[src/rtl/c_lfsr_bank_pkg.sv]
// Shared types and helpers for the multi-channel LFSR/MISR bank.
package c_lfsr_bank_pkg;

   // Always at least one bit wide, so single-channel builds still get a legal index port.
   function automatic int clog2(input int value);
      return (value <= 2) ? 1 : $clog2(value);
   endfunction

   typedef enum logic {
      LFSR_FREE,
      LFSR_MISR
   } lfsr_mode_e;

   // Internal step count, wide enough for any practical max_iterations.
   localparam int step_cnt_w = 8;
   typedef logic [step_cnt_w-1:0] step_cnt_t;

endpackage

[src/rtl/c_lfsr_step.sv]
// Combinational F^k for k = 0..max_iterations: an unrolled step chain and a mux on the step count.
module c_lfsr_step
   import c_lfsr_bank_pkg::*;
#(
   parameter int width          = 16,
   parameter int max_iterations = 4
) (
   input  logic [0:width-1] state,
   input  logic [0:width-1] poly,
   input  logic             complete,
   input  step_cnt_t        steps,
   output logic [0:width-1] result
);

   // Index 0 is the MSB; complete mode injects the all-zeros state after 10...0.
   function automatic logic [0:width-1] step_once(input logic [0:width-1] s,
                                                   input logic [0:width-1] p,
                                                   input logic             c);
      logic fb;
      fb = s[0] ^ (c & ~|s[1:width-1]);
      return {s[1:width-1], 1'b0} ^ (fb ? p : '0);
   endfunction

   logic [0:width-1] taps [0:max_iterations];

   assign taps[0] = state;

   for (genvar i = 0; i < max_iterations; i++) begin : g_chain
      logic [0:width-1] nxt;
      if (i == 0) begin : g_first
         assign nxt = step_once(state, poly, complete);
      end else begin : g_rest
         assign nxt = step_once(g_chain[i-1].nxt, poly, complete);
      end
      assign taps[i+1] = nxt;
   end

   // NOTE: result is defaulted before the loop so no path leaves it unassigned (no latch).
   always_comb begin
      result = taps[0];
      for (int i = 1; i <= max_iterations; i++) begin
         if (steps == step_cnt_t'(i)) result = taps[i];
      end
   end

endmodule

[src/rtl/c_lfsr_bank.sv]
// Multi-channel LFSR/MISR engine: per-channel state, shared polynomial, two-stage step pipeline.
module c_lfsr_bank
   import c_lfsr_bank_pkg::*;
#(
   parameter int               width          = 16,
   parameter int               num_channels   = 4,
   parameter int               max_iterations = 4,
   parameter logic [0:width-1] reset_poly     = 16'h002D,
   parameter logic [0:width-1] reset_seed     = 16'h0001
) (
   input  logic                                  clk,
   input  logic                                  reset,
   input  logic                                  cfg_we,
   input  logic [0:width-1]                      cfg_poly,
   input  logic                                  cfg_complete,
   input  logic                                  seed_we,
   input  logic [clog2(num_channels)-1:0]        seed_chan,
   input  logic [0:width-1]                      seed_data,
   input  logic                                  req_valid,
   output logic                                  req_ready,
   input  logic [clog2(num_channels)-1:0]        req_chan,
   input  logic [clog2(max_iterations+1)-1:0]    req_steps,
   input  logic                                  req_misr,
   input  logic [0:width-1]                      req_data,
   output logic                                  resp_valid,
   output logic [clog2(num_channels)-1:0]        resp_chan,
   output logic [0:width-1]                      resp_state
);

   localparam int chan_w = clog2(num_channels);

   logic [0:width-1] poly_q;
   logic             complete_q;
   logic [0:width-1] state_q [num_channels];

   logic             s1_valid;
   logic [chan_w-1:0] s1_chan;
   step_cnt_t        s1_steps;
   lfsr_mode_e       s1_mode;
   logic [0:width-1] s1_data;
   logic [0:width-1] s1_poly;
   logic             s1_complete;

   logic             accept;
   step_cnt_t        steps_clamped;
   logic [0:width-1] stepped;
   logic [0:width-1] new_state;

   assign req_ready = ~cfg_we & ~(seed_we & (seed_chan == req_chan));
   assign accept    = req_valid & req_ready;

   assign steps_clamped = (step_cnt_t'(req_steps) > step_cnt_t'(max_iterations))
                        ? step_cnt_t'(max_iterations) : step_cnt_t'(req_steps);

   always_ff @(posedge clk or negedge reset) begin
      if (!reset) begin
         poly_q     <= reset_poly;
         complete_q <= 1'b0;
      end else if (cfg_we) begin
         poly_q     <= cfg_poly;
         complete_q <= cfg_complete;
      end
   end

   // Poly/complete travel with the request so a later cfg_we cannot affect it.
   always_ff @(posedge clk or negedge reset) begin
      if (!reset) begin
         s1_valid    <= 1'b0;
         s1_chan     <= '0;
         s1_steps    <= '0;
         s1_mode     <= LFSR_FREE;
         s1_data     <= '0;
         s1_poly     <= '0;
         s1_complete <= 1'b0;
      end else begin
         // NOTE: sequential state uses non-blocking assignments so every flop samples pre-edge values.
         s1_valid <= accept;
         if (accept) begin
            s1_chan     <= req_chan;
            s1_steps    <= steps_clamped;
            s1_mode     <= req_misr ? LFSR_MISR : LFSR_FREE;
            s1_data     <= req_data;
            s1_poly     <= poly_q;
            s1_complete <= complete_q;
         end
      end
   end

   c_lfsr_step #(
      .width          (width),
      .max_iterations (max_iterations)
   ) u_step (
      .state    (state_q[s1_chan]),
      .poly     (s1_poly),
      .complete (s1_complete),
      .steps    (s1_steps),
      .result   (stepped)
   );

   assign new_state = stepped ^ ((s1_mode == LFSR_MISR) ? s1_data : '0);

   // NOTE: the state array is flops, not RAM, because every channel must reset asynchronously to reset_seed.
   always_ff @(posedge clk or negedge reset) begin
      if (!reset) begin
         for (int ch = 0; ch < num_channels; ch++) state_q[ch] <= reset_seed;
      end else begin
         for (int ch = 0; ch < num_channels; ch++) begin
            if (seed_we && seed_chan == chan_w'(ch))
               state_q[ch] <= seed_data;
            else if (s1_valid && s1_chan == chan_w'(ch))
               state_q[ch] <= new_state;
         end
      end
   end

   always_ff @(posedge clk or negedge reset) begin
      if (!reset) begin
         resp_valid <= 1'b0;
         resp_chan  <= '0;
         resp_state <= '0;
      end else begin
         resp_valid <= s1_valid;
         if (s1_valid) begin
            resp_chan  <= s1_chan;
            resp_state <= new_state;
         end
      end
   end

   steps_in_range: assert property (@(posedge clk) disable iff (!reset)
      accept |-> (step_cnt_t'(req_steps) <= step_cnt_t'(max_iterations)));

endmodule

[config.mk]
export PLATFORM = asap7
export DESIGN_NAME = c_lfsr_bank
export DESIGN_NICKNAME = d
export VERILOG_FILES = /design/src/rtl/c_lfsr_bank_pkg.sv /design/src/rtl/c_lfsr_step.sv /design/src/rtl/c_lfsr_bank.sv
export SDC_FILE = /design/constraint.sdc
export NUM_CORES = 1
export LEC_CHECK = 0
export BUFFER_PORTS_ARGS = -buffer_cell BUFx2_ASAP7_75t_R
export CAP_MARGIN = 25
export CORE_MARGIN = 1.2
export CORE_UTILIZATION = 50
export CORNER = WC
export DETAILED_ROUTE_END_ITERATION = 10
export GPL_ROUTABILITY_DRIVEN = 0
export PLACE_DENSITY = 0.67
export SLEW_MARGIN = 20
export SYNTH_ARGS = -nofsm -noshare
export SYNTH_HDL_FRONTEND = slang
export SYNTH_SLANG_ARGS = --single-unit
[constraint.sdc]
# times in ps, capacitances in fF
create_clock -name clk -period 1760 [get_ports clk]
set_input_delay 176 -clock clk [delete_from_list [all_inputs] [get_ports clk]]
set_output_delay 176 -clock clk [all_outputs]
set_load 0.5 [all_outputs]
After elaboration in Yosys (flattened, before gate mapping):

Index checks and enable logic that the tools add are counted.

* register bits after elaboration: 145
* input port bits: 62
* output and inout port bits: 20
* logic and storage cells: 92

* magnitude comparators: 2
* equality and inequality tests: 11
* muxes and demuxes: 22
* bitwise operators: 19
* reductions and logical operators: 22

Operators with widths (number)
* $mux 16: 19
* $xor 16x16->16: 5
* $reduce_or 15->1: 4
* $bmux 16 s2: 1
* $eq 8x2->1 const B: 2
* $eq 2x2->1 const B: 4
* $eq 8x1->1 const B: 1
* $eq 8x3->1 const B: 1
* $logic_and 1x1->1: 8
* $reduce_bool 2->1: 4
* $and 1x1->1: 7
* $eq 2x1->1 const B: 2
* $logic_not 1->1: 4
* $logic_not 2->1: 2
* $xor 1x1->1: 4
* $ge 3x3->1 const B: 1
* $gt 3x3->1 const B: 1
* $mux 3: 1
* $not 2->3: 1
* $eq 2x2->1: 1
* $not 1->1: 2
* $mux 1: 1

Longest topological paths before layout:

Gate-level depths: netlist (run 1).

* word-level depth: 32
* depth in mapped cells: 29
* depth with buffers taken out: 20

Cells and area by module:

A second synthesis (run 1) with hierarchy kept.

* cells, all modules: 1334
* area total of the unflattened synthesis: 171.009 µm²

Modules (own cells, without submodules)
* c_lfsr_bank: times used 1, cells each 715, area each 108.038 µm², seq. area each 53.071 µm²
* c_lfsr_step: times used 1, cells each 619, area each 62.971 µm², seq. area each 0.000 µm²

Least setup slack after synthesis (run 1):

OpenSTA, ideal clock, no wires.

* path type: register to register
* start: register s1_chan[1]
* end: register state_q[11] (netlist bit)
* library setup time: 33.0 ps
* arrival time: 1520.5 ps
* required time: 1727.0 ps
* path slack: 206.5 ps
* cell stages (with the launch flop): 27
* path buffers: 7
* clock period less this slack: 1553.5 ps
* cells stage by stage: DFFASRHQNx1 BUFx2 BUFx3 OA211x2 OR4x1 OR5x1 OA21x2 BUFx6f OR4x1 AO22x1 OR5x1 OR3x1 BUFx4f AOI21x1 XNOR2x2 OR5x1 OR4x2 BUFx6f AO31x2 AO22x1 OR5x2 BUFx6f OR5x1 OA211x2 NAND2x1 OA211x2 BUFx3

* cells in the longest elaborated chain, start to end: 32
* elaborated cells between the ends (all ways): 38
* classes of those cells: 1 x eq/ne; 13 x mux; 14 x bitwise; 10 x reduce/logical

Ends and longest elaborated chain
* start: declaration: line c_lfsr_bank.sv:37 `logic [chan_w-1:0] s1_chan;`
* start signal: assignment: line c_lfsr_bank.sv:79 `s1_chan <= req_chan;`
* $not 2->3 (implied by the code): line c_lfsr_bank.sv:93 `.state (state_q[s1_chan]),`
* $bmux 16 s2: line c_lfsr_bank.sv:93
* $mux 16 (implied by the code) (2 in series): line c_lfsr_bank.sv:93
* $reduce_or 15->1: line c_lfsr_step.sv:20 `fb = s[0] ^ (c & ~|s[1:width-1]);`
* $logic_not 1->1: line c_lfsr_step.sv:20
* $and 1x1->1: line c_lfsr_step.sv:20
* $xor 1x1->1: line c_lfsr_step.sv:20
* $mux 16: line c_lfsr_step.sv:21 `return {s[1:width-1], 1'b0} ^ (fb ? p : '0);`
* (+15 left out)
* $and 1x1->1: line c_lfsr_step.sv:20
* $xor 1x1->1: line c_lfsr_step.sv:20
* $mux 16: line c_lfsr_step.sv:21
* $xor 16x16->16: line c_lfsr_step.sv:21
* $mux 16: line c_lfsr_step.sv:42 `if (steps == step_cnt_t'(i)) result = taps[i];`
* $xor 16x16->16: line c_lfsr_bank.sv:100 `assign new_state = stepped ^ ((s1_mode == LFSR_MISR) ? s1_data : '0);`
* $mux 16: line c_lfsr_bank.sv:110 `else if (s1_valid && s1_chan == chan_w'(ch))`
* $mux 16: line c_lfsr_bank.sv:108 `if (seed_we && seed_chan == chan_w'(ch))`
* end signal: indexed assignment: line c_lfsr_bank.sv:109 `state_q[ch] <= seed_data;`
* end signal: indexed assignment: line c_lfsr_bank.sv:111 `state_q[ch] <= new_state;`
* end: declaration: line c_lfsr_bank.sv:34 `logic [0:width-1] state_q [num_channels];`

Parallel ways exist; a longest one is shown, timed or not. The select of a mux whose other input is x is not followed.
A chain may end at the register's enable or synchronous reset.

Worst setup path in the final report (run 1):

* start: register s1_chan[1]
* end: register resp_state[11] (netlist bit)

* cells in the longest elaborated chain, start to end: 30
* elaborated cells between the ends (all ways): 33
* classes of those cells: 11 x mux; 14 x bitwise; 8 x reduce/logical

Ends and longest elaborated chain
* $not 2->3 (implied by the code) *: line c_lfsr_bank.sv:93
* $bmux 16 s2 *: line c_lfsr_bank.sv:93
* $mux 16 (implied by the code) * (2 in series): line c_lfsr_bank.sv:93
* $reduce_or 15->1: line c_lfsr_step.sv:20
* $logic_not 1->1: line c_lfsr_step.sv:20
* $and 1x1->1: line c_lfsr_step.sv:20
* $xor 1x1->1: line c_lfsr_step.sv:20
* $mux 16: line c_lfsr_step.sv:21
* (+13 left out)
* $reduce_or 15->1: line c_lfsr_step.sv:20
* $logic_not 1->1: line c_lfsr_step.sv:20
* $and 1x1->1: line c_lfsr_step.sv:20
* $xor 1x1->1: line c_lfsr_step.sv:20
* $mux 16: line c_lfsr_step.sv:21
* $xor 16x16->16: line c_lfsr_step.sv:21
* $mux 16 *: line c_lfsr_step.sv:42
* $xor 16x16->16 *: line c_lfsr_bank.sv:100
* end signal: assignment: line c_lfsr_bank.sv:125 `resp_state <= new_state;`
* end: declaration: line c_lfsr_bank.sv:27 `output logic [0:width-1] resp_state`

Every way passes the cells marked *; elsewhere a longest branch is shown, timed or not. The select of a mux whose other input is x is not followed.

==> flow_summary.json, run 1 <==
{
  "clkSinkCount": 140,
  "finalSetupViolations": 0,
  "die-area_um2": 468.0,
  "first_global_vias": 12976,
  "wl_per_cell_um": 3.010,
  "overflow": 0,
  "synth_top_area_cell": "DFFASRHQNx1",
  "synthCells": 1496,
  "crit_fanout": 22,
  "switching_share_pct": 45.16,
  "fmax_mhz": 580.1,
  "nNetsFinal": 1665,
  "grt_setup_unrepaired": "no",
  "p_int_w": 0.0003046,
  "ant_nets": 0,
  "dp.final_hpwl_mm": 3.810,
  "first_pass_iters": 4,
  "crit_path_max_incr_delay_ps": 120,
  "cp_slowest_cell": "OR4x1",
  "yosysTopAreaCellShare_pct": 28.69,
  "fin_tns_setup_ps": 0,
  "drc": 0,
  "hold_path.class": "in -> async",
  "criticalPathCategory": "reg -> reg",
  "clk_pin_slew_ps": 25,
  "async_flop_share_pct": 100.0,
  "viasPerCell": 8.624,
  "yosysSeqAreaShare_pct": 28.69,
  "m3_length_mm": 2.582,
  "initial_core_util_pct": 51.05,
  "ys.flop_type": "DFFASRHQNx1",
  "slew_headroom_pct": 21.97,
  "arrival_ps": 1824,
  "crit_family": "simple AND/OR/NAND/NOR gates",
  "drive_above_1_share_pct": 32.92,
  "drt_iter0_markers": 483,
  "netlist_area_um2": 185.0,
  "wl_m4_um": 714,
  "ctsHtreeMaxLevel": 4,
  "skew_ps": 11.25,
  "netlist-cell-type-count": 45,
  "postCtsHoldBufs": 0,
  "rows": 70,
  "critPathBufInv": 4,
  "startpoint_type": "register",
  "ioPinCount": 82,
  "post-cts-setup-buffer-count": 0,
  "timing.final.crit_period_ps": 1724,
  "clockRootBuffer": "BUFx4",
  "fin_ws_ps": 36.04,
  "period_share_pct": 97.95,
  "slew_violations": 0,
  "outcome": "completed",
  "clock_latency_ps": 134,
  "cap_violations": 0,
  "port_buffers": 81,
  "cts_buffers": 17,
  "pwr_density_cell_nw_per_um2": 2838,
  "avgSynthCellArea_um2": 0.1236,
  "vias": 15143,
  "ys_ff_latch": 140,
  "grt_first_pass_wirelength_mm": 7.700,
  "grt_max_degree": 80,
  "pwr-share-clk_pct": 13.2,
  "combPwrFrac_pct": 65.8,
  "hold_viol": 0,
  "worstMarginPinSlew_ps": 249.7,
  "route.final.wire_length_mm": 5.286,
  "cp.required_ps": 1860,
  "p_switching_w": 0.0002524,
  "synth_area_leaders": "DFFASRHQNx1 29%, NAND2x1 7.6%, OA211x2 6.6%, AO21x1 5.7%, BUFx2 4.8%",
  "wl_m2_mm": 1.822,
  "place_ws_ps": 41.19,
  "cp_cell_sequence": "INVx1 > BUFx2 > OA211x2 > OR4x1 > OR5x1 > OAI21x1 > BUFx2 > AO31x2 > AO22x1 > OR5x1 > OR3x1 > AO21x1 > XNOR2x2 > OR5x1 > OR4x2 > AND2x2 > OA211x2 > OR4x1 > NOR2x1 > BUFx2 > OA211x2 > AND4x1 > AO221x1",
  "design.core.area_um2": 362.3,
  "die_w_um": 21.63,
  "worst_ir_drop_vdd_v": 0.001224,
  "yosysWarnings": 1,
  "cts_tree": "built",
  "post_cts_resized": 0,
  "regToRegStartpoint": "s1_chan[1]",
  "fp.dieH_um": 21.63,
  "critPathCaptureType": "register",
  "globalRouteTotalUtil_pct": 13.50,
  "fin_total_pwr_w": 0.0005589,
  "antenna_cells": 0,
  "p_leak_nw": 1826,
  "cts_buffer_depth": 2,
  "syn_to_final_growth_pct": 6.456,
  "power.share.sequential_pct": 20.9,
  "startpoint": "s1_chan[1]"
}
registers in the layout (all words and copies together) (netlist names), 2 cells and up:
| signal | count |
|---|---|
| s1_data | 16 |
| s1_chan | 2 |
| s1_steps | 3 |
| s1_poly | 16 |
| resp_state | 16 |
| poly_q | 16 |
| resp_chan | 2 |
| state_q | 64 |
cell type report:
type | count | area (um^2)
fillers | 1963 | 165.4
multi-input cells | 1042 | 111.8
flip-flops and latches | 140 | 53.07
clock buffers | 22 | 4.199
well taps | 140 | 4.082
repair buffers | 120 | 10.24
inverters | 142 | 6.255
tie cells | 140 | 6.124
clock inverters | 10 | 1.181
stage by stage:
| stage | instances | hold slack, ps | util [%] | area [um^2] |
|---|---|---|---|---|
| 6_report | 1756 | 66.59 | 54.35 | 196.9 |
| 2_1_floorplan | 1635 | 96.97 | - | 191.0 |
| 3_5_place_dp | 1712 | 103.2 | 52.28 | 189.4 |
| 4_1_cts | 1744 | 67.85 | 53.77 | 194.8 |
| 5_1_grt | 1756 | 60.69 | 54.35 | 196.9 |
| 3_3_place_gp | 1712 | 102.1 | 52.28 | 189.4 |
cell families after synthesis:
kind of cell | Yosys count | share of synthesized area [%]
buffers and inverters | 313 | 10.86
AO/OA/AOI/OAI | 438 | 28.31
AND/OR/NAND/NOR | 541 | 26.80
adder cells (fa/ha/maj) | 11 | 0.7804
flip-flops | 140 | 28.69
XOR/XNOR | 52 | 4.525
other | 1 | 0.02365
layer usage:
metal  GRT usage (%)  share of wire (%)  vias up
M1                 -                  -     5351
M2             30.76                 34     8357
M6                 0                  0        0
M3             27.20                 49     1285
M4             4.728                 14      150
M7                 0                  0        -
M5             3.220                3.1        0
cells in the mapped netlist, types with 5 or more instances:
library cell	number
AO31x2	13
AOI211x1	8
BUFx3	39
AND5x1	5
BUFx6f	5
OR2x2	61
OR5x1	22
AO32x1	6
OA33x2	13
NAND2x1	161
AND4x1	32
OA22x2	15
DFFASRHQNx1	140
OR4x1	38
AO21x1	120
MAJx2	11
NOR2x1	61
AND3x1	40
OAI21x1	10
AND2x2	43
INVx1	141
AO22x1	13
OA211x2	105
XOR2x2	13
XNOR2x2	37
AOI21x1	8
AOI22x1	35
OA21x2	57
BUFx2	123
AO221x1	26
OR3x1	71
power groups by stage:
| stage | clock, W | combinational, W | sequential [W] |
|---|---|---|---|
| 6_report | 0.0000740 | 0.000368 | 0.000117 |
| 5_1_grt | 0.0000772 | 0.000380 | 0.000118 |
| 4_1_cts | 0.0000743 | 0.000359 | 0.000117 |
| 3_5_place_dp | 0 | 0.000358 | 0.000119 |
| 3_3_place_gp | 0 | 0.000356 | 0.000119 |
| 2_1_floorplan | 0 | 0.000329 | 0.000113 |
cell usage in the layout (no fill, tap or decap), types with 15 or more instances in the layout:
| cell type | count |
|---|---|
| NAND2x1 | 161 |
| INVx1 | 140 |
| DFFASRHQNx1 | 140 |
| TIEHIx1 | 140 |
| AO21x1 | 120 |
| OA211x2 | 105 |
| BUFx2 | 103 |
| OR3x1 | 71 |
| NOR2x1 | 61 |
| OR2x2 | 61 |
| OA21x2 | 57 |
| AND2x2 | 43 |
| AND3x1 | 40 |
| OR4x1 | 38 |
| XNOR2x2 | 37 |
| AOI22x1 | 35 |
| AND4x1 | 32 |
| AO221x1 | 26 |
| OR5x1 | 22 |
| BUFx10 | 21 |
| OA22x2 | 15 |
worst paths after layout:
kind	depth (start not counted)	endpoint	slack, ps
min	1	poly_q[8]	67
min reg2reg	2	s1_poly[0]	99
max reg2reg	23	resp_state[11]	36
max in group asynchronous	3	state_q[58]	1447
min in group clk	2	poly_q[7]	71
max	23	resp_state[11]	36
Power figures use the tool's default switching activity.
==> run 2: changes to the inputs <==
- CORE_UTILIZATION: 50 -> 59
- PLACE_DENSITY: 0.67 -> 0.77
==> run 2 against run 1 <==
Effect of this change: final cell count down 0.85%; critical path type unchanged; sequential power barely moved; critical endpoint is now resp_state[4]; power about the same; routed wire length shrank 6.2%; largest power group unchanged; combinational power barely moved; worst hold slack got worse by 15 ps; sequential share of layout area grew 0.16 points; clock power about the same; register-to-register slack improved by 16 ps.
==> flow_summary.json, run 2 (same netlist as run 1, synthesis figures left out) <==
{
  "arrival_ps": 1803,
  "drt_iter0_markers": 616,
  "fin_hold_ws_ps": 51.96,
  "grt_setup_unrepaired": "no",
  "stdcell_area_um2": 195.8,
  "criticalPathCategory": "reg -> reg",
  "p_leak_nw": 1787,
  "wl_m4_um": 841,
  "initial_core_util_pct": 59.68,
  "ctsHtreeMaxLevel": 4,
  "cts_tree": "built",
  "viasPerCell": 8.692,
  "crit_fanout": 19,
  "overflow": 0,
  "clk_pin_slew_ps": 25,
  "clockRootBuffer": "BUFx4",
  "first_pass_iters": 4,
  "worst_ir_drop_vdd_v": 0.001200,
  "first_global_vias": 12733,
  "postCtsHoldBufs": 0,
  "final_common_cell": "NAND2x1",
  "skew_ps": 9.982,
  "fin_tns_setup_ps": 0,
  "cap_violations": 0,
  "ant_nets": 0,
  "drc": 0,
  "hold_path.class": "in -> async",
  "ioPinCount": 82,
  "syn_to_final_growth_pct": 5.841,
  "route.final.wire_length_mm": 4.958,
  "wl_m2_mm": 1.573,
  "dp.final_hpwl_mm": 3.610,
  "rows": 65,
  "globalRouteTotalUtil_pct": 14.42,
  "grt_first_pass_wirelength_mm": 7.319,
  "fin_ws_ps": 52.40,
  "wl_per_cell_um": 2.848,
  "regMostFlops": "state_q",
  "layout_common_cells": "161 x NAND2x1, 140 x DFFASRHQNx1, 140 x TIEHIx1",
  "cts_buffers": 17,
  "hold_viol": 0,
  "vias": 15132,
  "slew_headroom_pct": 22.36,
  "fill_cells": 1640,
  "nNetsFinal": 1660,
  "fp.dieH_um": 20.11,
  "largest_register_ffs": 64,
  "place_ws_ps": 51.92,
  "pwr_density_cell_nw_per_um2": 2854,
  "grt_max_degree": 64,
  "slew_violations": 0,
  "die_w_um": 20.11,
  "antenna_cells": 0,
  "clkSinkCount": 140,
  "startpoint_type": "register",
  "timing.final.crit_period_ps": 1708,
  "fin_util_pct": 63.17,
  "critPathCaptureType": "register",
  "worstMarginPinSlew_ps": 248.5,
  "period_share_pct": 97.02,
  "clock_latency_ps": 132,
  "die-area_um2": 404.2,
  "cp.required_ps": 1856,
  "outcome": "completed",
  "fmax_mhz": 585.6,
  "port_buffers": 81,
  "finalSetupViolations": 0,
  "design.core.area_um2": 309.9,
  "top_layer_used": "M5",
  "dpl_cell_area_um2": 189.3,
  "drive_above_1_share_pct": 32.77,
  "m3_length_mm": 2.406,
  "cts_buffer_depth": 2
}
[run 2: cell types whose count changed in the layout (fill, tap and decap cells not counted), moves of 2 or more]
cell,delta
BUFx10,-2
BUFx4f,-3
BUFx2,+5
BUFx3,-2
INVx4,-3
[run 2: metrics by stage]
step	power, W	std cells
3_5_place_dp	0.0004751	1704
3_3_place_gp	0.0004723	1704
5_1_grt	0.0005730	1741
4_1_cts	0.0005495	1736
2_1_floorplan	0.0004416	1635
6_report	0.0005588	1741
[run 2: worst max-delay path, stage by stage, from the launching register on]
cell and delay (ps):
DFFASRHQNx1 103, BUFx2 73, OA211x2 83, OR4x1 66, OR5x1 94, OA21x2 73
OR4x1 91, AO22x1 52, OR5x1 96, OR3x1 104, AO21x1 59, XOR2x2 56
AND5x1 69, AND4x1 116, OR3x1 54, XNOR2x2 65, OR5x2 121, NOR2x1 50
BUFx2 68, OA211x2 72, AND4x1 50, AO221x1 32
[run 2: power by group]
part           total (W)  internal (W)  switching (W)  leakage, nW
sequential      0.000117     0.0000977      0.0000190          355
clock          0.0000741     0.0000401      0.0000339          102
combinational   0.000368      0.000165       0.000201         1330
total           0.000559      0.000303       0.000254         1790
[run 2: final timing paths]
path | from | endpoint | slack, ps | depth (start not counted)
worst max-delay path | s1_chan[1] | resp_state[4] | 52 | 21
worst min-delay path | reset | resp_valid | 52 | 1
worst max register to register | s1_chan[1] | resp_state[4] | 52 | 21
worst min register to register | poly_q[14] | s1_poly[14] | 98 | 2
max in group asynchronous | reset | poly_q[12] | 1476 | 2
min in group clk | cfg_poly[3] | poly_q[3] | 74 | 2
[run 2: routing by layer]
layer / global-route usage, % / vias to the layer above
M5: 2.770 / 0
M7: 0 / -
M2: 34.73 / 8034
M1: - / 5340
M6: 0 / 0
M4: 4.013 / 150
M3: 28.79 / 1608
[run 2: repair_timing]
| action | 4_1_cts | 5_1_grt |
|---|---|---|
| resized for setup | 0 | 1 |
| setup buffers | 0 | 3 |
| endpoints found under the setup margin | 0 | 61 |
[run 2: final cells by class]
type / count / area [um^2] / share of cell area, %
multi-input combinational: 1042 / 111.8 / 57.09
tap: 130 / 3.791 / 1.936
timing repair buffer: 115 / 8.923 / 4.558
inverter: 142 / 6.269 / 3.202
sequential: 140 / 53.07 / 27.11
tie: 140 / 6.124 / 3.128
clock inverter: 12 / 1.881 / 0.9607
clock buffer: 20 / 3.951 / 2.018
